$ cat src/rtl/regfile_if.sv
`default_nettype none
// ============================================================================
// Module      : regfile_if
// Description : Bus between the pipeline (master) and the register file.
// Revision    : 1.0
// ============================================================================
interface regfile_if;
  logic        we_i;
  logic [4:0]  sel_rd_i;
  logic [31:0] data_i;
  logic [4:0]  sel_rs1_i;
  logic [4:0]  sel_rs2_i;
  logic [31:0] rs1_data_o;
  logic [31:0] rs2_data_o;
  logic        issue_i;
  logic [4:0]  issue_rd_i;
  logic        issue_ready_o;
  logic        busy_rs1_o;
  logic        busy_rs2_o;
  logic        err_o;

  modport master (
    output we_i, sel_rd_i, data_i, sel_rs1_i, sel_rs2_i, issue_i, issue_rd_i,
    input  rs1_data_o, rs2_data_o, issue_ready_o, busy_rs1_o, busy_rs2_o, err_o
  );

  modport slave (
    input  we_i, sel_rd_i, data_i, sel_rs1_i, sel_rs2_i, issue_i, issue_rd_i,
    output rs1_data_o, rs2_data_o, issue_ready_o, busy_rs1_o, busy_rs2_o, err_o
  );
endinterface
`default_nettype wire

$ cat src/rtl/regfile.sv
`default_nettype none
// ============================================================================
// Module      : regfile
// Description : 31x32 register file with per-register pending-write
//               scoreboard. Optional write-to-read forwarding: REGFILE_BYPASS_EN.
// Revision    : 1.0
// ============================================================================
module regfile (
  input  logic     clk,
  input  logic     rst_n,
  regfile_if.slave bus
);

  logic [31:0] rf_view   [0:31];
  logic [1:0]  pend_view [0:31];
  logic        wr_en;
  logic        issue_acc;
  logic        err_q;
  logic        err_d;
  logic        fwd1;
  logic        fwd2;

  // x0 is a constant zero with no pending count
  assign rf_view[0]   = '0;
  assign pend_view[0] = '0;

  assign wr_en             = bus.we_i && (bus.sel_rd_i != 5'd0);
  assign bus.issue_ready_o = !((bus.issue_rd_i != 5'd0) && (pend_view[bus.issue_rd_i] == 2'd3));
  assign issue_acc         = bus.issue_i && bus.issue_ready_o && (bus.issue_rd_i != 5'd0);

  generate
    for (genvar gi = 1; gi < 32; gi++) begin : g_reg
      logic [31:0] rf_q;
      logic [1:0]  pend_q;
      logic [1:0]  pend_d;
      logic        wr_hit;
      logic        iss_hit;

      assign wr_hit  = wr_en && (bus.sel_rd_i == 5'(gi));
      assign iss_hit = issue_acc && (bus.issue_rd_i == 5'(gi));

      // A simultaneous issue and write to this register cancel out
      always_comb begin
        pend_d = pend_q;
        if (iss_hit && !wr_hit) begin
          pend_d = pend_q + 2'd1;
        end else if (wr_hit && !iss_hit && (pend_q != 2'd0)) begin
          pend_d = pend_q - 2'd1;
        end
      end

      always_ff @(posedge clk or negedge rst_n) begin
        if (!rst_n) begin
          rf_q   <= '0;
          pend_q <= '0;
        end else begin
          if (wr_hit) begin
            rf_q <= bus.data_i;
          end
          pend_q <= pend_d;
        end
      end

      assign rf_view[gi]   = rf_q;
      assign pend_view[gi] = pend_q;
    end
  endgenerate

  assign err_d = err_q || (wr_en && (pend_view[bus.sel_rd_i] == 2'd0));

  always_ff @(posedge clk or negedge rst_n) begin
    if (!rst_n) begin
      err_q <= 1'b0;
    end else begin
      err_q <= err_d;
    end
  end

  assign bus.err_o = err_q;

`ifdef REGFILE_BYPASS_EN
  assign fwd1 = rst_n && wr_en && (bus.sel_rd_i == bus.sel_rs1_i);
  assign fwd2 = rst_n && wr_en && (bus.sel_rd_i == bus.sel_rs2_i);
`else
  assign fwd1 = 1'b0;
  assign fwd2 = 1'b0;
`endif

  // A forwarded write retiring the last pending count frees the source now
  always_comb begin
    bus.rs1_data_o = fwd1 ? bus.data_i : rf_view[bus.sel_rs1_i];
    bus.rs2_data_o = fwd2 ? bus.data_i : rf_view[bus.sel_rs2_i];
    bus.busy_rs1_o = (bus.sel_rs1_i != 5'd0) && (pend_view[bus.sel_rs1_i] != 2'd0)
                     && !(fwd1 && (pend_view[bus.sel_rs1_i] == 2'd1));
    bus.busy_rs2_o = (bus.sel_rs2_i != 5'd0) && (pend_view[bus.sel_rs2_i] != 2'd0)
                     && !(fwd2 && (pend_view[bus.sel_rs2_i] == 2'd1));
  end

endmodule
`default_nettype wire

$ cat src/flat_wrapper.sv
// flat-port wrapper written by rule: the top's interface ports become plain ports
module regfile_flat 
  (clk, rst_n, bus_we_i, bus_sel_rd_i, bus_data_i, bus_sel_rs1_i, bus_sel_rs2_i, bus_issue_i, bus_issue_rd_i, bus_rs1_data_o, bus_rs2_data_o, bus_issue_ready_o, bus_busy_rs1_o, bus_busy_rs2_o, bus_err_o);
  regfile_if bus_i ();
  input  logic clk;
  input  logic rst_n;
  input wire logic [$bits(bus_i.we_i)-1:0] bus_we_i;
  input wire logic [$bits(bus_i.sel_rd_i)-1:0] bus_sel_rd_i;
  input wire logic [$bits(bus_i.data_i)-1:0] bus_data_i;
  input wire logic [$bits(bus_i.sel_rs1_i)-1:0] bus_sel_rs1_i;
  input wire logic [$bits(bus_i.sel_rs2_i)-1:0] bus_sel_rs2_i;
  input wire logic [$bits(bus_i.issue_i)-1:0] bus_issue_i;
  input wire logic [$bits(bus_i.issue_rd_i)-1:0] bus_issue_rd_i;
  output wire logic [$bits(bus_i.rs1_data_o)-1:0] bus_rs1_data_o;
  output wire logic [$bits(bus_i.rs2_data_o)-1:0] bus_rs2_data_o;
  output wire logic [$bits(bus_i.issue_ready_o)-1:0] bus_issue_ready_o;
  output wire logic [$bits(bus_i.busy_rs1_o)-1:0] bus_busy_rs1_o;
  output wire logic [$bits(bus_i.busy_rs2_o)-1:0] bus_busy_rs2_o;
  output wire logic [$bits(bus_i.err_o)-1:0] bus_err_o;
  assign bus_i.we_i = bus_we_i;
  assign bus_i.sel_rd_i = bus_sel_rd_i;
  assign bus_i.data_i = bus_data_i;
  assign bus_i.sel_rs1_i = bus_sel_rs1_i;
  assign bus_i.sel_rs2_i = bus_sel_rs2_i;
  assign bus_i.issue_i = bus_issue_i;
  assign bus_i.issue_rd_i = bus_issue_rd_i;
  assign bus_rs1_data_o = bus_i.rs1_data_o;
  assign bus_rs2_data_o = bus_i.rs2_data_o;
  assign bus_issue_ready_o = bus_i.issue_ready_o;
  assign bus_busy_rs1_o = bus_i.busy_rs1_o;
  assign bus_busy_rs2_o = bus_i.busy_rs2_o;
  assign bus_err_o = bus_i.err_o;
  regfile u_core (.clk(clk), .rst_n(rst_n), .bus(bus_i));
endmodule
$ cat config.mk
export PLATFORM = asap7
export DESIGN_NAME = regfile_flat
export DESIGN_NICKNAME = d
export VERILOG_FILES = /design/src/rtl/regfile_if.sv /design/src/rtl/regfile.sv /design/src/flat_wrapper.sv
export SDC_FILE = /design/constraint.sdc
export NUM_CORES = 2
export LEC_CHECK = 0
export ABC_AREA = 1
export BUFFER_PORTS_ARGS = -buffer_cell BUFx2_ASAP7_75t_R
export CAP_MARGIN = 20
export CORE_ASPECT_RATIO = 1.25
export CORE_MARGIN = 1.2
export CORE_UTILIZATION = 40
export CORNER = WC
export DETAILED_ROUTE_END_ITERATION = 8
export HOLD_SLACK_MARGIN = 3.0
export PLACE_DENSITY = 0.6
export SETUP_SLACK_MARGIN = 2.0
export SLEW_MARGIN = 40
export SYNTH_ARGS = -nofsm -noshare
export SYNTH_HDL_FRONTEND = slang
export SYNTH_SLANG_ARGS = --single-unit
$ cat constraint.sdc
# times in ps, capacitances in fF
create_clock -name clk -period 1175 [get_ports clk]
set_input_delay 58.75 -clock clk [delete_from_list [all_inputs] [get_ports clk]]
set_output_delay 58.75 -clock clk [all_outputs]
set_load 1 [all_outputs]
$ cat asap7_excerpts/config.mk
# Some lines of asap7/config.mk
# A value set with ?= is a default, which the design's own settings replace.
export DONT_USE_CELLS          = *x1p*_ASAP7* *xp*_ASAP7*
export DONT_USE_CELLS          += SDF* ICG*
export PLACE_DENSITY ?= 0.60
export MIN_ROUTING_LAYER       ?= M2
export MIN_CLK_ROUTING_LAYER   ?= M4
export MAX_ROUTING_LAYER       ?= M7
$ cat asap7_excerpts/tech.lef
# Some lines of asap7/lef/asap7_tech_1x_201209.lef
LAYER M2
  TYPE ROUTING ;
  DIRECTION HORIZONTAL ;
  WIDTH 0.018 ;
  PITCH 0.045 0.036 ;
END M2
LAYER M3
  TYPE ROUTING ;
  DIRECTION VERTICAL ;
  PITCH 0.036 ;
  WIDTH 0.018 ;
END M3
LAYER M4
  TYPE ROUTING ;
  DIRECTION HORIZONTAL ;
  PITCH 0.048 ;
  WIDTH 0.024 ;
END M4
LAYER M5
  TYPE ROUTING ;
  DIRECTION VERTICAL ;
  PITCH 0.048 ;
  WIDTH 0.024 ;
END M5
LAYER M6
  TYPE ROUTING ;
  DIRECTION HORIZONTAL ;
  PITCH 0.064 ;
  WIDTH 0.032 ;
END M6
LAYER M7
  TYPE ROUTING ;
  DIRECTION VERTICAL ;
  PITCH 0.064 ;
  WIDTH 0.032 ;
  TYPE ROUTING ;
  DIRECTION VERTICAL ;
END M7
# Some lines of asap7/lef/asap7sc7p5t_28_R_1x_220121a.lef
SITE asap7sc7p5t
  CLASS CORE ;
  SIZE 0.054 BY 0.270 ;
END asap7sc7p5t
$ cat asap7_excerpts/setRC.tcl
# Some lines of asap7/setRC.tcl
# kohm/um and fF/um, for estimates until the routed wires are extracted.
set_layer_rc -layer M2 -resistance 4.62311E-02 -capacitance 1.84542E-01
set_layer_rc -layer M3 -resistance 3.63251E-02 -capacitance 1.53955E-01
set_layer_rc -layer M4 -resistance 2.03083E-02 -capacitance 1.89434E-01
set_layer_rc -layer M5 -resistance 1.93005E-02 -capacitance 1.71593E-01
set_layer_rc -layer M6 -resistance 1.18619E-02 -capacitance 1.76146E-01
set_layer_rc -layer M7 -resistance 1.25311E-02 -capacitance 1.47030E-01
set_wire_rc -signal -resistance 3.23151E-02 -capacitance 1.73323E-01
set_wire_rc -clock -resistance 5.13971E-02 -capacitance 1.44549E-01
$ cat asap7_excerpts/cells.lib
/* Parts of the Liberty data used for synthesis and timing (excerpt, values as in the source).
   Cells: for some kinds of gate, the type with the most total area after synthesis. Some cells of
   the worst setup path after synthesis are included. Some of that path's arcs have their delay
   table, with only the index points near the path's slews and loads. Units and nominal conditions,
   the same in each file, are given once. Everything else is left out. */
/* asap7/lib/NLDM/asap7sc7p5t_AO_RVT_SS_nldm_211120.lib.gz */
library (asap7sc7p5t_AO_RVT_SS_nldm_211120) {
  delay_model : table_lookup;
  capacitive_load_unit (1,ff);
  leakage_power_unit : "1pW";
  time_unit : "1ps";
  voltage_unit : "1V";
  nom_temperature : 100;
  nom_voltage : 0.63;
  operating_conditions (PVT_0P63V_100C) {
    process : 1;
    temperature : 100;
    voltage : 0.63;
  }
  cell (AO21x1_ASAP7_75t_R) {
    area : 0.08748;
    leakage_power () {
      value : 1595.57;
    }
    pin (Y) {
      direction : output;
      function : "(A1 * A2) + (B)";
    }
    pin (A1) {
      direction : input;
      capacitance : 0.514506;
    }
    pin (A2) {
      direction : input;
      capacitance : 0.528252;
    }
    pin (B) {
      direction : input;
      capacitance : 0.529141;
    }
  }
}
/* asap7/lib/NLDM/asap7sc7p5t_INVBUF_RVT_SS_nldm_220122.lib.gz */
library (asap7sc7p5t_INVBUF_RVT_SS_nldm_211120) {
  lu_table_template (delay_template_7x7_x1) {
    variable_1 : input_net_transition;
    variable_2 : total_output_net_capacitance;
  }
  cell (BUFx2_ASAP7_75t_R) {
    area : 0.0729;
    leakage_power () {
      value : 1885.9;
    }
    pin (Y) {
      direction : output;
      function : "A";
    }
    pin (A) {
      direction : input;
      capacitance : 0.5065;
    }
  }
  cell (BUFx6f_ASAP7_75t_R) {
    area : 0.1458;
    pin (Y) {
      direction : output;
      function : "A";
      timing () {
        related_pin : "A";
        timing_sense : positive_unate;
        timing_type : combinational;
        cell_fall (delay_template_7x7_x1) {
          index_1 ("10, 20, 40, 80");
          index_2 ("5.76, 11.52");
          values ( \
            "28.6431, 34.2268", \
            "32.1925, 37.8381", \
            "39.0962, 44.7122", \
            "49.4843, 55.4354" \
          );
        }
      }
    }
    pin (A) {
      direction : input;
      capacitance : 1.11924;
    }
  }
}
/* asap7/lib/NLDM/asap7sc7p5t_OA_RVT_SS_nldm_211120.lib.gz */
library (asap7sc7p5t_OA_RVT_SS_nldm_211120) {
  lu_table_template (delay_template_7x7_x1) {
    variable_1 : input_net_transition;
    variable_2 : total_output_net_capacitance;
  }
  cell (OAI21x1_ASAP7_75t_R) {
    area : 0.11664;
    pin (Y) {
      direction : output;
      function : "(!A1 * !A2) + (!B)";
      timing () {
        related_pin : "A1";
        timing_sense : negative_unate;
        timing_type : combinational;
        cell_fall (delay_template_7x7_x1) {
          index_1 ("20, 40");
          index_2 ("1.44, 2.88");
          values ( \
            "17.9204, 24.3574", \
            "22.0894, 29.4123" \
          );
        }
      }
    }
    pin (A1) {
      direction : input;
      capacitance : 1.02824;
    }
    pin (A2) {
      direction : input;
      capacitance : 0.874367;
    }
    pin (B) {
      direction : input;
      capacitance : 1.16756;
    }
  }
}
/* asap7/lib/NLDM/asap7sc7p5t_SEQ_RVT_SS_nldm_220123.lib */
library (asap7sc7p5t_SEQ_RVT_SS_nldm_220123) {
  cell (DFFASRHQNx1_ASAP7_75t_R) {
    area : 0.37908;
    leakage_power () {
      value : 4004.39;
    }
    pin (QN) {
      direction : output;
      function : "IQN";
    }
    pin (CLK) {
      direction : input;
      capacitance : 0.433982;
    }
    pin (D) {
      direction : input;
      capacitance : 0.527811;
    }
    pin (RESETN) {
      direction : input;
      capacitance : 0.704025;
    }
    pin (SETN) {
      direction : input;
      capacitance : 1.02641;
    }
    ff (IQN,IQNN) {
      clear : "!SETN";
      clocked_on : "CLK";
      next_state : "!D";
      preset : "!RESETN";
    }
  }
}
/* asap7/lib/NLDM/asap7sc7p5t_SIMPLE_RVT_SS_nldm_211120.lib.gz */
library (asap7sc7p5t_SIMPLE_RVT_SS_nldm_211120) {
  lu_table_template (delay_template_7x7_x1) {
    variable_1 : input_net_transition;
    variable_2 : total_output_net_capacitance;
  }
  cell (AND3x1_ASAP7_75t_R) {
    area : 0.08748;
    leakage_power () {
      value : 1507.8;
    }
    pin (Y) {
      direction : output;
      function : "(A * B * C)";
    }
    pin (A) {
      direction : input;
      capacitance : 0.548668;
    }
    pin (B) {
      direction : input;
      capacitance : 0.511133;
    }
    pin (C) {
      direction : input;
      capacitance : 0.510343;
    }
  }
  cell (NAND2x1_ASAP7_75t_R) {
    area : 0.08748;
    pin (Y) {
      direction : output;
      function : "(!A) + (!B)";
      timing () {
        related_pin : "B";
        timing_sense : negative_unate;
        timing_type : combinational;
        cell_rise (delay_template_7x7_x1) {
          index_1 ("10, 20, 40, 80");
          index_2 ("0.72, 1.44, 2.88, 5.76");
          values ( \
            "13.9611, 18.9133, 28.3629, 46.9443", \
            "17.548, 22.3197, 31.8669, 50.5575", \
            "23.1055, 29.3877, 39.2225, 57.8283", \
            "30.7731, 39.3122, 52.6255, 72.7843" \
          );
        }
      }
    }
    pin (A) {
      direction : input;
      capacitance : 0.924899;
    }
    pin (B) {
      direction : input;
      capacitance : 0.924444;
    }
  }
  cell (NOR2x1_ASAP7_75t_R) {
    area : 0.08748;
    leakage_power () {
      value : 1352.53;
    }
    pin (Y) {
      direction : output;
      function : "(!A * !B)";
      timing () {
        related_pin : "B";
        timing_sense : negative_unate;
        timing_type : combinational;
        cell_fall (delay_template_7x7_x1) {
          index_1 ("10, 20, 40");
          index_2 ("0.72, 1.44");
          values ( \
            "11.8605, 15.5936", \
            "15.4593, 19.281", \
            "20.5977, 25.8017" \
          );
        }
      }
    }
    pin (A) {
      direction : input;
      capacitance : 0.940205;
    }
    pin (B) {
      direction : input;
      capacitance : 0.955654;
    }
  }
}
Yosys cells after proc, flatten, opt, wreduce, memory -nomap -nowiden:

Index checks and enable logic that the tools add are counted.

* add/subtract/negate cells: 62
* magnitude comparators: 4
* eq/ne operators: 63
* muxes and demuxes: 80
* bitwise gates (word level): 4
* reduce and logical (&&, ||, !) cells: 295

Operators with widths (number)
* $bmux W32 S5: 2
* $logic_and A1 B1 Y1: 162
* $eq A5 B5 Y1 const B: 32
* $mux W2: 70
* $mux W32: 4
* $reduce_bool A2 Y1: 64
* $eq A5 B4 Y1 const B: 16
* $logic_not A1 Y1: 63
* $add A2 B1 Y2 const B: 31
* $sub A2 B1 Y2 const B: 31
* $bmux W2 S5: 4
* $eq A5 B3 Y1 const B: 8
* $ge A6 B6 Y1 const B: 4
* $not A5 Y6: 4
* $eq A5 B2 Y1 const B: 4
* $reduce_bool A5 Y1: 4
* $eq A5 B1 Y1 const B: 2
* $eq A2 B2 Y1 const B: 1
* $logic_not A2 Y1: 1
* $logic_or A1 B1 Y1: 1

* flip-flop bits (word level): 1055
* input port bits: 56
* output and inout port bits: 68
* word-level logic and storage cells: 571

Depth between registers and ports, before layout:

* depth in word-level cells: 15
* mapped depth: 16
* gate-level depth less buffers: 12

Worst setup path after synthesis:

OpenSTA, ideal clock, no wires.

* path type: flip-flop to flip-flop
* start point: register u_core.g_reg[1].pend_q[0]
* end point: register u_core.g_reg[23].pend_q[0]
* library setup time: 36.4 ps
* arrival: 469.9 ps
* data required time: 1138.6 ps
* path slack: 668.8 ps
* stages on the path, launching flop included: 14
* path buffers: 2
* clock period less this slack: 506.2 ps
* cells stage by stage: DFFASRHQNx1 INVx1 NAND3x1 AOI21x1 NOR2x1 NAND2x1 OAI21x1 NAND2x1 AOI21x1 BUFx6f BUFx3 AOI21x1 OAI21x1 NAND2x2

* cells in the longest elaborated chain, start to end: 13
* elaborated cells between the ends (all ways): 15
* those cells by class: eq/ne: 1; mux: 4; reduce/logical: 10

RTL lines
* from (decl): RTL line regfile.sv:34 `logic [1:0] pend_q;`
* from (signal assigned): RTL line regfile.sv:60 `pend_q <= pend_d;`
* $bmux W2 S5 *: RTL line regfile.sv:28 `assign bus.issue_ready_o = !((bus.issue_rd_i != 5'd0) && (pend_view[bus.issue_rd_i] == 2'd3));`
* $mux W2 (not written as such) * (2 in series): RTL line regfile.sv:28
* $eq A2 B2 Y1 *: RTL line regfile.sv:28
* $logic_and A1 B1 Y1 *: RTL line regfile.sv:28
* $logic_not A1 Y1 *: RTL line regfile.sv:28
* $logic_and A1 B1 Y1 * (2 in series): RTL line regfile.sv:29 `assign issue_acc = bus.issue_i && bus.issue_ready_o && (bus.issue_rd_i != 5'd0);`
* $logic_and A1 B1 Y1 *: RTL line regfile.sv:40 `assign iss_hit = issue_acc && (bus.issue_rd_i == 5'(gi));`
* $logic_not A1 Y1: RTL line regfile.sv:47 `end else if (wr_hit && !iss_hit && (pend_q != 2'd0)) begin`
* $logic_and A1 B1 Y1 (2 in series): RTL line regfile.sv:47
* $reduce_bool A2 Y1 (no line)
* to (signal assigned): RTL line regfile.sv:60
* to (decl): RTL line regfile.sv:34

Every way passes the cells marked *; elsewhere a longest branch is shown, timed or not. The select of a mux whose other input is x is not followed.
A chain may end at the register's enable or synchronous reset.

Final worst setup path:

* start point: input port bus_sel_rs1_i[1]
* end point: output port bus_rs1_data_o[6]

* cells in the longest elaborated chain, start to end: 4

RTL lines
* from (decl): RTL line flat_wrapper.sv:10 `input wire logic [$bits(bus_i.sel_rs1_i)-1:0] bus_sel_rs1_i;`
* $not A5 Y6 (not written as such): RTL line regfile.sv:91 `bus.rs1_data_o = fwd1 ? bus.data_i : rf_view[bus.sel_rs1_i];`
* $bmux W32 S5: RTL line regfile.sv:91
* $mux W32 (not written as such) (2 in series): RTL line regfile.sv:91
* to (decl): RTL line flat_wrapper.sv:14 `output wire logic [$bits(bus_i.rs1_data_o)-1:0] bus_rs1_data_o;`

No other way between the ends. The select of a mux whose other input is x is not followed.

Use of the excerpt's cells after synthesis:

Instances and area
* DFFASRHQNx1: number 1055, area 399.929 um^2
* AO21x1: number 1814, area 158.689 um^2
* NOR2x1: number 1135, area 99.290 um^2
* BUFx2: number 663, area 48.333 um^2
* AND3x1: number 441, area 38.579 um^2
* NAND2x1: number 252, area 22.045 um^2
* OAI21x1: number 127, area 14.813 um^2
* BUFx6f: number 11, area 1.604 um^2
* other types (27): number 1810, area 183.956 um^2
* total: number 7308, area 967.237 um^2

Worst setup path after synthesis, arc by arc:

OpenSTA, ideal clock, no wires.

* path type: flip-flop to flip-flop
* clock arrival at the launching flip-flop: 0.0 ps

Arcs
* DFFASRHQNx1: timing arc CLK to QN, transitions rise to fall, input transition 0.0 ps, output load 3.84 fF, arc delay 108.9 ps, output arrival 108.9 ps
* INVx1: timing arc A to Y, transitions fall to rise, input transition 69.1 ps, output load 4.11 fF, arc delay 54.9 ps, output arrival 163.8 ps
* NAND3x1: timing arc A to Y, transitions rise to fall, input transition 72.5 ps, output load 0.88 fF, arc delay 22.8 ps, output arrival 186.6 ps
* AOI21x1: timing arc A2 to Y, transitions fall to rise, input transition 28.4 ps, output load 0.96 fF, arc delay 22.1 ps, output arrival 208.7 ps
* NOR2x1: timing arc B to Y, transitions rise to fall, input transition 35.1 ps, output load 0.92 fF, arc delay 20.7 ps, output arrival 229.4 ps
* NAND2x1: timing arc B to Y, transitions fall to rise, input transition 19.4 ps, output load 0.87 fF, arc delay 18.4 ps, output arrival 247.8 ps
* OAI21x1: timing arc A2 to Y, transitions rise to fall, input transition 25.9 ps, output load 0.92 fF, arc delay 17.1 ps, output arrival 264.9 ps
* NAND2x1: timing arc B to Y, transitions fall to rise, input transition 26.9 ps, output load 1.81 fF, arc delay 27.2 ps, output arrival 292.1 ps
* AOI21x1: timing arc A2 to Y, transitions rise to fall, input transition 36.8 ps, output load 2.13 fF, arc delay 25.2 ps, output arrival 317.3 ps
* BUFx6f: timing arc A to Y, transitions fall to fall, input transition 33.3 ps, output load 8.35 fF, arc delay 39.3 ps, output arrival 356.6 ps
* BUFx3: timing arc A to Y, transitions fall to fall, input transition 21.6 ps, output load 8.83 fF, arc delay 45.0 ps, output arrival 401.6 ps
* AOI21x1: timing arc A2 to Y, transitions fall to rise, input transition 36.2 ps, output load 1.03 fF, arc delay 24.3 ps, output arrival 425.9 ps
* OAI21x1: timing arc A1 to Y, transitions rise to fall, input transition 29.8 ps, output load 1.73 fF, arc delay 21.3 ps, output arrival 447.3 ps
* NAND2x2: timing arc A to Y, transitions fall to rise, input transition 37.4 ps, output load 0.53 fF, arc delay 22.6 ps, output arrival 469.9 ps

* arrival: 469.9 ps
* data required time: 1138.6 ps
* path slack: 668.8 ps

==> out/results.tsv <==
stage	metric	value	unit
clock_tree	CTS clk-pin slew, worst paths	23	ps
global_route	number of global-route vias before repair	66750	
final_layout	Final nets	8360	
die	Starting Density	0.4020	
timing	Final period util	0.7498	
final_layout	post-route cell area	0.001091	mm^2
clock_tree	Setup Fix Bufs, Post-CTS	0	
die	die footprint	0.002661	mm^2
clock_tree	htree depth	2	
timing	slew margin rel.	0.3511	
timing	fmax	1135	MHz
clock_tree	number of CTS-inserted buffers	59	
pwr	Leakage	10450	nW
detailed_routing	wire per inst	3.640	um
timing	worst-margin pin slew	207.6	ps
timing	Final Max Slew Viols	0	
clock_tree	Clock Latency Late Sink	143	ps
logic_synthesis	Unique masters post-synth	35	
placed_design	Placement Cell Area	0.001029	mm^2
hold_path	HP Class	in2reg	
die	Die Wd	46.38	um
pwr	Worst IR Drop VDD	1.556	mV
global_route	largest net degree at the start of global routing	77	
detailed_routing	DR iter-0 viols	2089	
logic_synthesis	Post-synth ARST share	1.000	
critical_path	setup slack, reg-to-reg	450	ps
global_route	GR Util All Layers	0.1400	
pwr	Pwr Total	2.814	mW
logic_synthesis	Post-synth top flop	DFFASRHQNx1	
placed_design	Port-buffer cells	123	
logic_synthesis	xor/xnor share of the synthesized area	0	
detailed_routing	via/cell ratio	8.869	
job	max-cap viol count	0	
logic_synthesis	Synth Register Bits	1055	
critical_path	crit-path max FO	50	
logic_synthesis	synth warn	1	
final_layout	synth-to-layout area growth	12.79	%
critical_path	Setup Crit Path Kind	in2out	
global_route	grt ovf	0	
final_layout	Register Area	399.9	um^2
final_layout	commonest cells after routing, fill and taps aside	1814 x AO21x1, 1135 x NOR2x1, 1055 x DFFASRHQNx1, 1055 x TIEHIx1, 467 x AO22x1	
detailed_routing	DR pass1 iterations	5	
die	num ports	124	
logic_synthesis	Synth area leader	DFFASRHQNx1	
logic_synthesis	share of the synthesized area in the top cell type	0.4135	
logic_synthesis	post-synthesis average cell area	0.1324	um^2
critical_path	critical path arrival	822	ps
placed_design	Place WS	320.3	ps
logic_synthesis	Syn Std Cell Area	967.2	um^2
critical_path	CP peak stage delay	117	ps
timing	final setup violation count	0	
die	core footprint	0.002406	mm^2
clock_tree	CTS tree	built	
placed_design	post-DP HPWL	20440	um
critical_path	startpoint types	input pin	
logic_synthesis	dominant cells by area after synthesis	DFFASRHQNx1 41%, AO21x1 16%, NOR2x1 10%, AO22x1 6.3%, BUFx2 5.0%	
die	die outline height	57.38	um
clock_tree	CTS Sinks	1055	
final_layout	share of cells above drive strength 1	0.1062	
logic_synthesis	Simple-Gate Fraction of Synth Area	0.2267	
critical_path	crit-path cells	BUFx8, BUFx3, NOR2x1, BUFx5, BUFx12f, BUFx12f, AO22x1, OR3x1, OA211x2, OR3x1, NAND2x1, BUFx2	
critical_path	Slowest cell on crit path	BUFx3	
timing	setup TNS	0	ps
detailed_routing	routed vias	78600	
timing	final setup margin	294.0	ps
detailed_routing	Post-DRT Antenna Nets	0	
die	row cnt	203	
timing	post-layout min period	881.0	ps
timing	RSZ-0062 raised after global routing	no	
logic_synthesis	largest family of logic cells by synthesized area	compound AO/OA/AOI/OAI gates	
critical_path	FF-to-FF path depth	15	
logic_synthesis	Mapped Cells	7308	
critical_path	CP required	1116	ps
timing	Fin Clk Skew	11.99	ps
clock_tree	Clock Tree Root	BUFx16f	
detailed_routing	final wirelength	32260	um
final_layout	Diodes inserted	0	
timing	Final Hold Viols	0	
clock_tree	clock buffer depth	3	
final_layout	# fillers	11940	
logic_synthesis	Compound-Gate Fraction of Synth Area	0.2838	
final_layout	multi-input logic area	493.8	um^2
pwr	pwr dens	2580	mW/mm^2
status	status	finished clean	
critical_path	Setup crit end kind	output port	
final_layout	post-layout util	0.4534	
final_layout	most common cell after layout, fill and taps aside	AO21x1	
global_route	first-pass GRT wire length	44990	um
logic_synthesis	Adder-Cell Fraction of Synth Area	0	
logic_synthesis	sequential-to-total area share from yosys stat	0.4135	
detailed_routing	drt drc	0	
placed_design	RD Place Congestion	0.5861	
hold_path	Hold Crit Depth	4	
critical path: cells and delay by family:
family          cells  cell delay, ps
buf+inv             6             375
simple gates        4             206
compound gates      2             100
kinds of logic after synthesis:
kind of cell | Yosys count
other | 1
buffers and inverters | 1124
AOI/OAI and AO/OA | 2715
DFF | 1055
and+or+nand+nor | 2413
metal layers:
metal,vias up,global-route usage,wire (um)
M7,-,0.0002066,11
M6,4,0,1
M5,7,0.02253,801
M2,44970,0.3176,10600
M1,26160,-,-
M3,6913,0.3039,16420
M4,547,0.03558,4424
cell usage after synthesis, types with 11 or more instances:
library cell and instances:
AO21x1 1814, NOR2x1 1135, DFFASRHQNx1 1055, BUFx2 663
AO22x1 467, AND3x1 441, OR3x1 411, INVx1 403
NAND2x1 252, OAI21x1 127, AOI21x1 117, AO221x1 69
NAND3x1 65, OA211x2 59, AND2x2 56, AOI211x1 32
NOR3x1 32, BUFx3 27, OA21x2 22, NAND2x2 16
BUFx6f 11
through the flow:
step | hold WS (ps) | instances
after floorplan | 30.50 | 8362
after global placement | 81.37 | 8439
after detailed placement | 81.99 | 8577
after CTS | 3.431 | 8736
after global routing | 4.049 | 8863
final | 17.55 | 8863
report_power, final:
part,total [mW],internal (mW),switching (mW)
Combinational,0.816,0.420,0.389
Clock,0.773,0.450,0.322
Sequential,1.23,1.03,0.190
cell type report:
class,instances,share of cell area
multi-input cells,5128,0.4526
flip-flops and latches,1055,0.3666
repair buffers,596,0.07735
tie cells,1055,0.04230
clock buffers,84,0.02682
inverters,409,0.01704
well taps,508,0.01358
clock inverters,28,0.003729
final timing paths:
path	start	end
max	bus_sel_rs1_i[1]	bus_rs1_data_o[6]
min	bus_data_i[27]	u_core.g_reg[25].rf_q[27]
max reg2reg	u_core.g_reg[31].pend_q[0]	u_core.g_reg[13].pend_q[1]
min reg2reg	u_core.g_reg[16].pend_q[1]	u_core.g_reg[16].pend_q[1]
max in group asynchronous	rst_n	u_core.g_reg[16].rf_q[17]
min in group asynchronous	rst_n	u_core.g_reg[28].rf_q[18]
timing repair:
| item | 4_1_cts | 5_1_grt |
|---|---|---|
| hold endpoints to repair | 524 | 71 |
| setup endpoints to repair | 0 | 0 |
| hold buffers | 47 | 23 |
sequential cells by signal, indices dropped and copies added, names as in the netlist:
| name | count |
|---|---|
| u_core.bus.err_o | 1 |
| u_core.g.pend_q | 62 |
| u_core.g.rf_q | 992 |
Note: power is estimated with default switching activity, not from simulation.
